## config.mk

```make
export PLATFORM = asap7
export DESIGN_NAME = bus_decode_arbiter
export DESIGN_NICKNAME = d
export VERILOG_FILES = /design/src/rtl/bus_decode_arbiter.sv
export SDC_FILE = /design/constraint.sdc
export NUM_CORES = 1
export LEC_CHECK = 0
export ABC_AREA = 1
export BUFFER_PORTS_ARGS = -buffer_cell BUFx2_ASAP7_75t_R
export CORE_ASPECT_RATIO = 1.25
export CORE_MARGIN = 1
export CORE_UTILIZATION = 50
export CORNER = WC
export CTS_BUF_LIST = BUFx4_ASAP7_75t_R BUFx8_ASAP7_75t_R
export DETAILED_ROUTE_END_ITERATION = 6
export MAX_ROUTING_LAYER = M5
export PLACE_DENSITY = 0.88
export REMOVE_ABC_BUFFERS = 1
export SKIP_CTS_REPAIR_TIMING = 1
export SLEW_MARGIN = 20
export SYNTH_ARGS = -nofsm -noshare
export SYNTH_HDL_FRONTEND = slang
export SYNTH_SLANG_ARGS = --single-unit
```

## constraint.sdc

```tcl
# times in ps, capacitances in fF
create_clock -name clk -period 594 [get_ports clk]
set_clock_uncertainty 10 [all_clocks]
set_input_delay 29.7 -clock clk [delete_from_list [all_inputs] [get_ports clk]]
set_output_delay 29.7 -clock clk [all_outputs]
set_load 1 [all_outputs]
```

## src/rtl/bus_decode_arbiter.sv

```systemverilog
// Registered address decoder and single-master router: one master port fanned out
// to NUM_SLAVES memory-mapped slaves, with timeout, error responses and an error counter.
module bus_decode_arbiter #(
    parameter int unsigned NUM_SLAVES = 5,
    parameter int unsigned ADDR_W     = 32,
    parameter int unsigned DATA_W     = 32,
    parameter logic [NUM_SLAVES*ADDR_W-1:0] SLAVE_BASE =
        {32'h0000_8020, 32'h0000_8010, 32'h0000_8000, 32'h0000_4000, 32'h0000_0000},
    parameter logic [NUM_SLAVES*ADDR_W-1:0] SLAVE_LIMIT =
        {32'h0000_802F, 32'h0000_801F, 32'h0000_800F, 32'h0000_6FFF, 32'h0000_3FFF},
    parameter int unsigned TIMEOUT    = 16
) (
    input  logic                         clk,
    input  logic                         rst,
    input  logic                         m_valid,
    input  logic [ADDR_W-1:0]            m_addr,
    input  logic                         m_we,
    input  logic [DATA_W-1:0]            m_wdata,
    input  logic [DATA_W/8-1:0]          m_wstrb,
    output logic                         m_ready,
    output logic [DATA_W-1:0]            m_rdata,
    output logic                         m_err,
    output logic [NUM_SLAVES-1:0]        s_sel,
    output logic [ADDR_W-1:0]            s_addr,
    output logic                         s_we,
    output logic [DATA_W-1:0]            s_wdata,
    output logic [DATA_W/8-1:0]          s_wstrb,
    input  logic [NUM_SLAVES-1:0]        s_ready,
    input  logic [NUM_SLAVES*DATA_W-1:0] s_rdata,
    output logic                         busy,
    output logic [7:0]                   err_cnt
);

    localparam int unsigned IDX_W = (NUM_SLAVES > 1) ? $clog2(NUM_SLAVES) : 1;
    localparam int unsigned CNT_W = (TIMEOUT > 1) ? $clog2(TIMEOUT) : 1;
    localparam logic [CNT_W-1:0] CNT_LAST = (TIMEOUT > 0) ? CNT_W'(TIMEOUT - 1) : '0;

    typedef enum logic [1:0] {
        ST_IDLE,
        ST_ACCESS,
        ST_RESP
    } state_t;

    state_t                  r_state;
    state_t                  w_next;

    logic [NUM_SLAVES-1:0]   r_sel;
    logic [ADDR_W-1:0]       r_addr;
    logic                    r_we;
    logic [DATA_W-1:0]       r_wdata;
    logic [DATA_W/8-1:0]     r_wstrb;
    logic [IDX_W-1:0]        r_idx;
    logic [CNT_W-1:0]        r_cnt;
    logic [DATA_W-1:0]       r_rdata;
    logic                    r_err;
    logic [7:0]              r_err_cnt;

    logic                    w_hit;
    logic [IDX_W-1:0]        w_hit_idx;
    logic [NUM_SLAVES-1:0]   w_hit_onehot;
    logic                    w_s_ready;
    logic [DATA_W-1:0]       w_s_rdata;
    logic                    w_timeout;

    // First matching window in index order wins, so overlaps resolve to the lowest slave.
    always_comb begin
        w_hit        = 1'b0;
        w_hit_idx    = '0;
        w_hit_onehot = '0;
        for (int unsigned i = 0; i < NUM_SLAVES; i++) begin
            if (!w_hit &&
                (m_addr >= SLAVE_BASE[i*ADDR_W +: ADDR_W]) &&
                (m_addr <= SLAVE_LIMIT[i*ADDR_W +: ADDR_W])) begin
                w_hit           = 1'b1;
                w_hit_idx       = IDX_W'(i);
                w_hit_onehot[i] = 1'b1;
            end
        end
    end

    always_comb begin
        w_s_ready = 1'b0;
        w_s_rdata = '0;
        for (int unsigned i = 0; i < NUM_SLAVES; i++) begin
            if (r_idx == IDX_W'(i)) begin
                w_s_ready = s_ready[i];
                w_s_rdata = s_rdata[i*DATA_W +: DATA_W];
            end
        end
    end

    assign w_timeout = (TIMEOUT != 0) && (r_cnt == CNT_LAST);

    always_ff @(posedge clk) begin
        if (rst) begin
            r_state <= ST_IDLE;
        end else begin
            r_state <= w_next;
        end
    end

    always_comb begin
        w_next = r_state;
        case (r_state)
            ST_IDLE: begin
                if (m_valid) begin
                    w_next = w_hit ? ST_ACCESS : ST_RESP;
                end
            end
            ST_ACCESS: begin
                if (w_s_ready || w_timeout) begin
                    w_next = ST_RESP;
                end
            end
            ST_RESP: begin
                w_next = ST_IDLE;
            end
            default: begin
                w_next = ST_IDLE;
            end
        endcase
    end

    always_ff @(posedge clk) begin
        if (rst) begin
            r_sel     <= '0;
            r_addr    <= '0;
            r_we      <= 1'b0;
            r_wdata   <= '0;
            r_wstrb   <= '0;
            r_idx     <= '0;
            r_cnt     <= '0;
            r_rdata   <= '0;
            r_err     <= 1'b0;
            r_err_cnt <= '0;
        end else begin
            case (r_state)
                ST_IDLE: begin
                    if (m_valid) begin
                        r_addr  <= m_addr;
                        r_we    <= m_we;
                        r_wdata <= m_wdata;
                        r_wstrb <= m_wstrb;
                        r_idx   <= w_hit_idx;
                        r_cnt   <= '0;
                        r_sel   <= w_hit_onehot;
                        r_rdata <= '0;
                        r_err   <= ~w_hit;
                    end
                end
                ST_ACCESS: begin
                    // Slave ready is checked before the timeout so a last-cycle ready still succeeds.
                    if (w_s_ready) begin
                        r_sel   <= '0;
                        r_err   <= 1'b0;
                        r_rdata <= r_we ? '0 : w_s_rdata;
                    end else if (w_timeout) begin
                        r_sel   <= '0;
                        r_err   <= 1'b1;
                        r_rdata <= '0;
                    end else begin
                        r_cnt   <= r_cnt + 1'b1;
                    end
                end
                ST_RESP: begin
                    r_rdata <= '0;
                    r_err   <= 1'b0;
                    if (r_err && (r_err_cnt != 8'hFF)) begin
                        r_err_cnt <= r_err_cnt + 8'd1;
                    end
                end
                default: begin
                    r_sel <= '0;
                end
            endcase
        end
    end

    assign m_ready = (r_state == ST_RESP);
    assign busy    = (r_state != ST_IDLE);
    assign m_rdata = r_rdata;
    assign m_err   = r_err;
    assign s_sel   = r_sel;
    assign s_addr  = r_addr;
    assign s_we    = r_we;
    assign s_wdata = r_wdata;
    assign s_wstrb = r_wstrb;
    assign err_cnt = r_err_cnt;

endmodule

```

==> metrics.md, run 1 <==
| Metric | Value |
|---|---|
| R2R depth | 11 |
| Initial Utilization | 0.5118 |
| 1st-pass router iterations | 4 |
| Slew Viols, Final | 0 |
| Initial drt markers | 196 |
| H-tree depth | 4 |
| DR WL/cell | 2.188 um |
| ANT nets after route | 0 |
| Total Neg Setup Slack | 0 ps |
| Fillers | 843 |
| Top Ports | around 350 |
| Clk sinks | between 100 and 150 |
| Seq/Total Area, Yosys | 0.3555 |
| Seq cells post-synth | 124 |
| XOR/XNOR share of the synthesized area | 0.001577 |
| Worst-margin pin slew | roughly 240 ps |
| Fmax | roughly 1700 MHz |
| Die X | 14.76 um |
| Post-synthesis compound-gate area fraction | 0.3316 |
| Final setup viols | 0 |
| R2r endpoint | m_rdata[14] |
| Power Dens Cells | 3948 nW/um^2 |
| Vias in the first global route | 8522 |
| Rel. slew slack | 0.2348 |
| Placed wire-length estimate | 2149 um |
| Grt ovf | 0 |
| Root buf cell | BUFx4 |
| Violated checks | negative hold slack |
| Crit Path Class | flip-flop to flip-flop |
| Asr flop ratio synth | 0 |
| Leading cell types in the layout, fill and taps excluded | BUFx2, OA21x2, INVx1, DFFHQNx1, NAND2x1 |
| Clock transition at path regs | 24 ps |
| Via-to-Cell Ratio | 6.630 |
| Worst-skew pair later-pin latency | 114 ps |
| Largest family of logic cells by synthesized area | compound AO/OA/AOI/OAI gates |
| RD Place Congestion | about 0.67 |
| CTS Buf Count | 17 |
| HP Start | s_rdata[73] |
| CP Data Required Time | 676 ps |
| Mapped cell area | 101.7 um^2 |
| Arr. time, crit path | approximately 670 ps |
| DIE AREA | 264.8 um^2 |
| Share of cells above drive strength 1 | 0.5664 |
| Max clock buf depth | 2 |
| Die height | 17.95 um |
| Hold Path Sink | m_rdata[9] |
| Main synth FF type | DFFHQNx1 |
| Nets | 1693 |
| Post-Syn Instances | between 800 and 900 |
| Leakage power total | 1.984 uW |
| CP max FO | 32 |
| Max-Cap Viols | 0 |
| DRC | 0 |
| Placed Area | around 130 um^2 |
| Number of diodes | 0 |
| IO buf count | 353 |
| Distinct cell type count after synthesis | 31 |
| RR Startpoint | r_idx[0] |
| Area Growth Syn to Fin | 48.85% |
| Commonest non-fill, non-tap cell in the layout | BUFx2 |
| Hold WC Path Type | input pin to flip-flop |
| Avg Inst Size Synth | 0.1180 um^2 |
| Final Hold Vio Count | 5 |
| Period utilization | 0.9851 |
| Final Critical Period | 585.1 ps |
| CTS tree | done |
| Run status | complete, but fails checks |
| Min Hold Slack | -23.49 ps |
| Maximum vdd drop | 0.001945 V |
| Synthesis Warnings | 1 |
| Power, Total | 597.7 uW |
| Row cnt | 58 |
| Tot GR Track Use | 0.1615 |
| Design area | 151.4 um^2 |
| Startpoint types | flip-flop |
| Total core area | 198.7 um^2 |
| Largest net degree at the start of global routing | 73 |
| Reg2reg setup slack | approximately 8.9 ps |
| Final WL | around 3500 um |
| Hold depth | 4 |
| Adder-cell area share of the yosys netlist | 0 |
| Critical Path Sink Type | flip-flop |
| Vias | 10509 |
| First-pass GRT wire length | roughly 4200 um |
| Post-synthesis simple-gate area fraction | 0.2005 |
-- kinds of logic (layout without fill, tap and decap cells) --
| group | after synthesis | count (layout) |
|---|---|---|
| DFF | 124 | 124 |
| buffers and inverters | 201 | 808 |
| AOI/OAI and AO/OA | 315 | 315 |
| xor gates and xnor gates | 1 | 1 |
| and+or+nand+nor | 221 | 221 |
-- routing by layer --
metal | part of all wire | wire, um | global-route usage | vias up
M1 | - | - | - | 4018
M2 | 0.30 | 1035 | 0.2570 | 5400
M3 | 0.50 | 1718 | 0.2382 | 914
M4 | 0.16 | 545 | 0.07336 | 177
M5 | 0.048 | 168 | 0.04200 | 0
M6 | 0 | 0 | - | 0
M7 | 0 | 0 | - | -
-- through the flow --
| stage | util | cells | hold WS [ps] | setup slack [ps] |
|---|---|---|---|---|
| 2_1_floorplan | - | 801 | 11.02 | -464.4 |
| 3_3_place_gp | 0.6407 | 1286 | 62.15 | 97.80 |
| 3_5_place_dp | 0.6407 | 1286 | 62.50 | 87.52 |
| 4_1_cts | 0.6639 | 1318 | -62.86 | 82.72 |
| 5_1_grt | 0.7618 | 1585 | -27.83 | -6.789 |
| 6_report | 0.7618 | 1585 | -23.49 | 8.856 |
-- worst max-delay path, cell delays in order, from the launching register on --
cell	delay, ps
DFFHQNx1	124
INVx3	30
AND3x1	56
BUFx3	101
NAND2x1	34
NAND2x1	27
AO21x1	28
BUFx2	30
OAI21x1	13
BUFx2	39
AOI21x1	16
BUFx2	35
-- cells in the mapped netlist, types with 14 or more instances --
cell / n / share of area
AND3x1: 14 / 0.012
AND4x1: 17 / 0.017
AO21x1: 64 / 0.055
AO22x1: 18 / 0.023
AOI21x1: 47 / 0.054
AOI22x1: 16 / 0.023
BUFx2: 54 / 0.039
DFFHQNx1: 124 / 0.36
INVx1: 138 / 0.059
NAND2x1: 112 / 0.096
NOR2x1: 36 / 0.031
OA21x2: 143 / 0.14
OAI21x1: 22 / 0.025
OR3x1: 20 / 0.017
-- worst max-delay path by stage --
stage	start	to	slack (ps)	cells past startpoint
6_report	r_idx[0]	m_rdata[14]	9	11
3_5_place_dp	r_idx[0]	m_err	88	10
2_1_floorplan	r_state[0]	r_cnt[0]	-464	5
5_1_grt	r_idx[0]	m_rdata[11]	-7	11
3_3_place_gp	r_idx[0]	m_err	98	10
4_1_cts	r_idx[0]	m_rdata[23]	83	10
-- layout make-up --
class	count	area [um^2]	share of cell area
Multi-Input combinational cell	537	54.28	0.3585
Timing Repair Buffer	636	46.74	0.3087
Sequential cell	124	36.16	0.2388
Inverter	140	6.226	0.04112
Clock buffer	23	3.878	0.02562
Tap cell	116	3.383	0.02234
Clock inverter	9	0.7290	0.004815
-- power by group --
group	total (uW)	switching (uW)	internal (uW)	leakage (uW)
registers	224	6.91	217	0.333
logic	191	90.7	98.6	1.57
clock network	183	79.7	103	0.0839
-- registers in the layout (all words and copies together) (netlist names), 3 cells and up --
signal,flops
s_wstrb,4
s_sel,5
r_idx,3
s_addr,32
s_wdata,32
err_cnt,8
r_cnt,4
m_rdata,32
No activity file was read; power rests on OpenSTA's default activity.
==> inputs of run 2 (changes only) <==
==> constraint.sdc (replaced) <==
# times in ps, capacitances in fF
create_clock -name clk -period 550 [get_ports clk]
set_clock_uncertainty 10 [all_clocks]
set_input_delay 27.5 -clock clk [delete_from_list [all_inputs] [get_ports clk]]
set_output_delay 27.5 -clock clk [all_outputs]
set_load 1 [all_outputs]
==> run 2 against run 1 <==
The run still ends with negative hold slack unresolved. Sequential power grew 8%. Register-to-register slack better by 10 ps. Routed wire length down 1.0%. Die area is the same. Critical path type unchanged. First-iteration DRC count decreased by 0.51%. Setup slack improved by 10 ps. Clock-buffer cell count is 6 lower. Highest routed layer unchanged.
==> metrics.md, run 2 (same netlist as run 1, synthesis figures left out) <==
| Metric | Value |
|---|---|
| Run status | complete, but fails checks |
| Violated checks | negative hold slack |
| Cell Count, Final, Fillers Out | 1582 |
| Clock power share | 0.303 |
| Period utilization | 0.9651 |
| Area Growth Syn to Fin | 49.78% |
| Final Critical Period | 530.8 ps |
| Combinational share of power | 0.322 |
| DRC | 0 |
| Row cnt | between 50 and 60 |
| Top Ports | 354 |
| Die X | 14.76 um |
| Nets | 1690 |
| RSZ-0062 raised after global routing | false |
| Power Dens Cells | ~4200 nW/um^2 |
| Min Hold Slack | -31.43 ps |
| Max clock buf depth | 2 |
| Wire length on M2 | 1053 um |
| Switching share of power | 0.3221 |
| Leakage power total | a little under 2 uW |
| Flop pwr share | 0.374 |
| Tot GR Track Use | 0.1614 |
| RD Place Congestion | 0.6613 |
| Vias | 10416 |
| Final Hold Vio Count | 19 |
| Cell mode on critical path | BUFx2 |
| Rel. slew slack | 0.2843 |
| Setup WS post-layout | about 19 ps |
| HP Start | s_rdata[73] |
| RR Startpoint | r_idx[2] |
| Vias in the first global route | 8523 |
| Initial drt markers | 195 |
| Share of cells above drive strength 1 | 0.5655 |
| Fmax | around 1900 MHz |
| Worst path cell trace | NAND2x2 -> NOR2x2 -> BUFx2 -> AOI22x1 -> BUFx2 -> AND4x1 -> OR3x1 -> AOI21x1 |
| CP top delay family | simple AND/OR/NAND/NOR gates |
| Crit. Startpoint | r_idx[2] |
| DR WL/cell | 2.169 um |
| Worst-path cell with the longest stage delay | DFFHQNx1 |
| CTS Buf Count | 17 |
| Total core area | 198.7 um^2 |
| Worst-margin pin slew | 229.0 ps |
| Root buf cell | BUFx4 |
| Die height | ~18 um |
| CP Data Required Time | between 600 and 700 ps |
| Clock transition at path regs | roughly 27 ps |
| Grt ovf | 0 |
| First-pass GRT wire length | roughly 4200 um |
| CP max FO | 21 |
| Initial Utilization | 0.5118 |
| Crit Path Class | flip-flop to flip-flop |
| Leading cell types in the layout, fill and taps excluded | BUFx2, OA21x2, INVx1, DFFHQNx1, NAND2x1 |
| Final setup viols | 0 |
| Setup WS pre-CTS | 31.45 ps |
| 1st-pass router iterations | 4 |
| Arr. time, crit path | 607 ps |
| Via-to-Cell Ratio | 6.584 |
| Commonest non-fill, non-tap cell in the layout | BUFx2 |
| Worst-skew pair later-pin latency | about 120 ps |
| Crit-path max cell delay | between 100 and 150 ps |
| P_int | 434.9 uW |
| Hold WC Path Type | input pin to flip-flop |
| M3 WL | roughly 1700 um |
| H-tree depth | 4 |
| Critical Path Sink Type | flip-flop |
| Slew Viols, Final | 0 |
| Max-Cap Viols | 0 |
| Net switching power | 207.6 uW |
| Maximum vdd drop | 0.002005 V |
| Post-Place Cells | approximately 1300 |
| Placed wire-length estimate | 2142 um |
| Final WL | 3432 um |
| DR WL M4 | 528 um |
| Clk sinks | 124 |
| IO buf count | 353 |
| Buf/Inv on CP | 2 |
| CTS tree | done |
| Startpoint types | flip-flop |
| Number of diodes | 0 |
| ANT nets after route | 0 |
| Largest net degree at the start of global routing | 73 |
| DIE AREA | 264.8 um^2 |
run 2: cell types whose count changed in the layout (fill, tap and decap cells not counted):
| cell | before | now |
|---|---|---|
| BUFx2 | 626 | 623 |
| INVx5 | 1 | 2 |
| CKINVDCx8 | 0 | 1 |
| BUFx3 | 4 | 3 |
| BUFx4 | 2 | 1 |
| BUFx5 | 4 | 3 |
| INVx6 | 0 | 2 |
| INVx2 | 2 | 1 |
| INVx3 | 6 | 4 |
| BUFx8 | 21 | 16 |
| BUFx6f | 2 | 4 |
| CKINVDCx5p33 | 0 | 5 |
run 2: metrics by stage:
| stage | util | power (uW) | setup TNS [ps] | area, um^2 |
|---|---|---|---|---|
| after floorplan | - | 355.7 | -37823 | 96.61 |
| after global placement | 0.6412 | 413.0 | 0 | 127.4 |
| after detailed placement | 0.6412 | 413.9 | 0 | 127.4 |
| after CTS | 0.6698 | 602.3 | 0 | 133.1 |
| after global routing | 0.7666 | 659.7 | 0 | 152.3 |
| final | 0.7666 | 644.5 | 0 | 152.3 |
run 2: cell type report:
| cell class | count | area (um^2) |
|---|---|---|
| timing repair buffer | 633 | 46.61 |
| sequential | 124 | 36.16 |
| inverter | 140 | 6.226 |
| clock inverter | 15 | 2.785 |
| tap | 116 | 3.383 |
| fill | 787 | 46.38 |
| clock buffer | 17 | 2.901 |
| multi-input combinational | 537 | 54.28 |
run 2: routing by layer:
metal	share of wire	track usage	vias to the layer above
M7	0	-	-
M6	0	-	0
M5	0.050	0.04741	0
M4	0.15	0.06986	175
M3	0.49	0.2343	937
M2	0.31	0.2601	5292
M1	-	-	4012
run 2: final timing paths:
path / endpoint / slack [ps] / cells after the start
max: m_rdata[31] / 19 / 8
min: m_rdata[9] / -31 / 4
max reg2reg: m_rdata[31] / 19 / 8
min reg2reg: r_cnt[3] / 73 / 1
run 2: power by group through the flow:
stage	sequential, uW	clock, uW	combinational (uW)
2_1_floorplan	247	0	109
3_3_place_gp	247	0	166
3_5_place_dp	248	0	166
4_1_cts	240	195	167
5_1_grt	242	203	215
6_report	241	195	208
run 2: tightest hold or removal path, stage by stage:
cell	delay [ps]
BUFx2	23
AO22x1	31
OAI21x1	19
AOI21x1	15
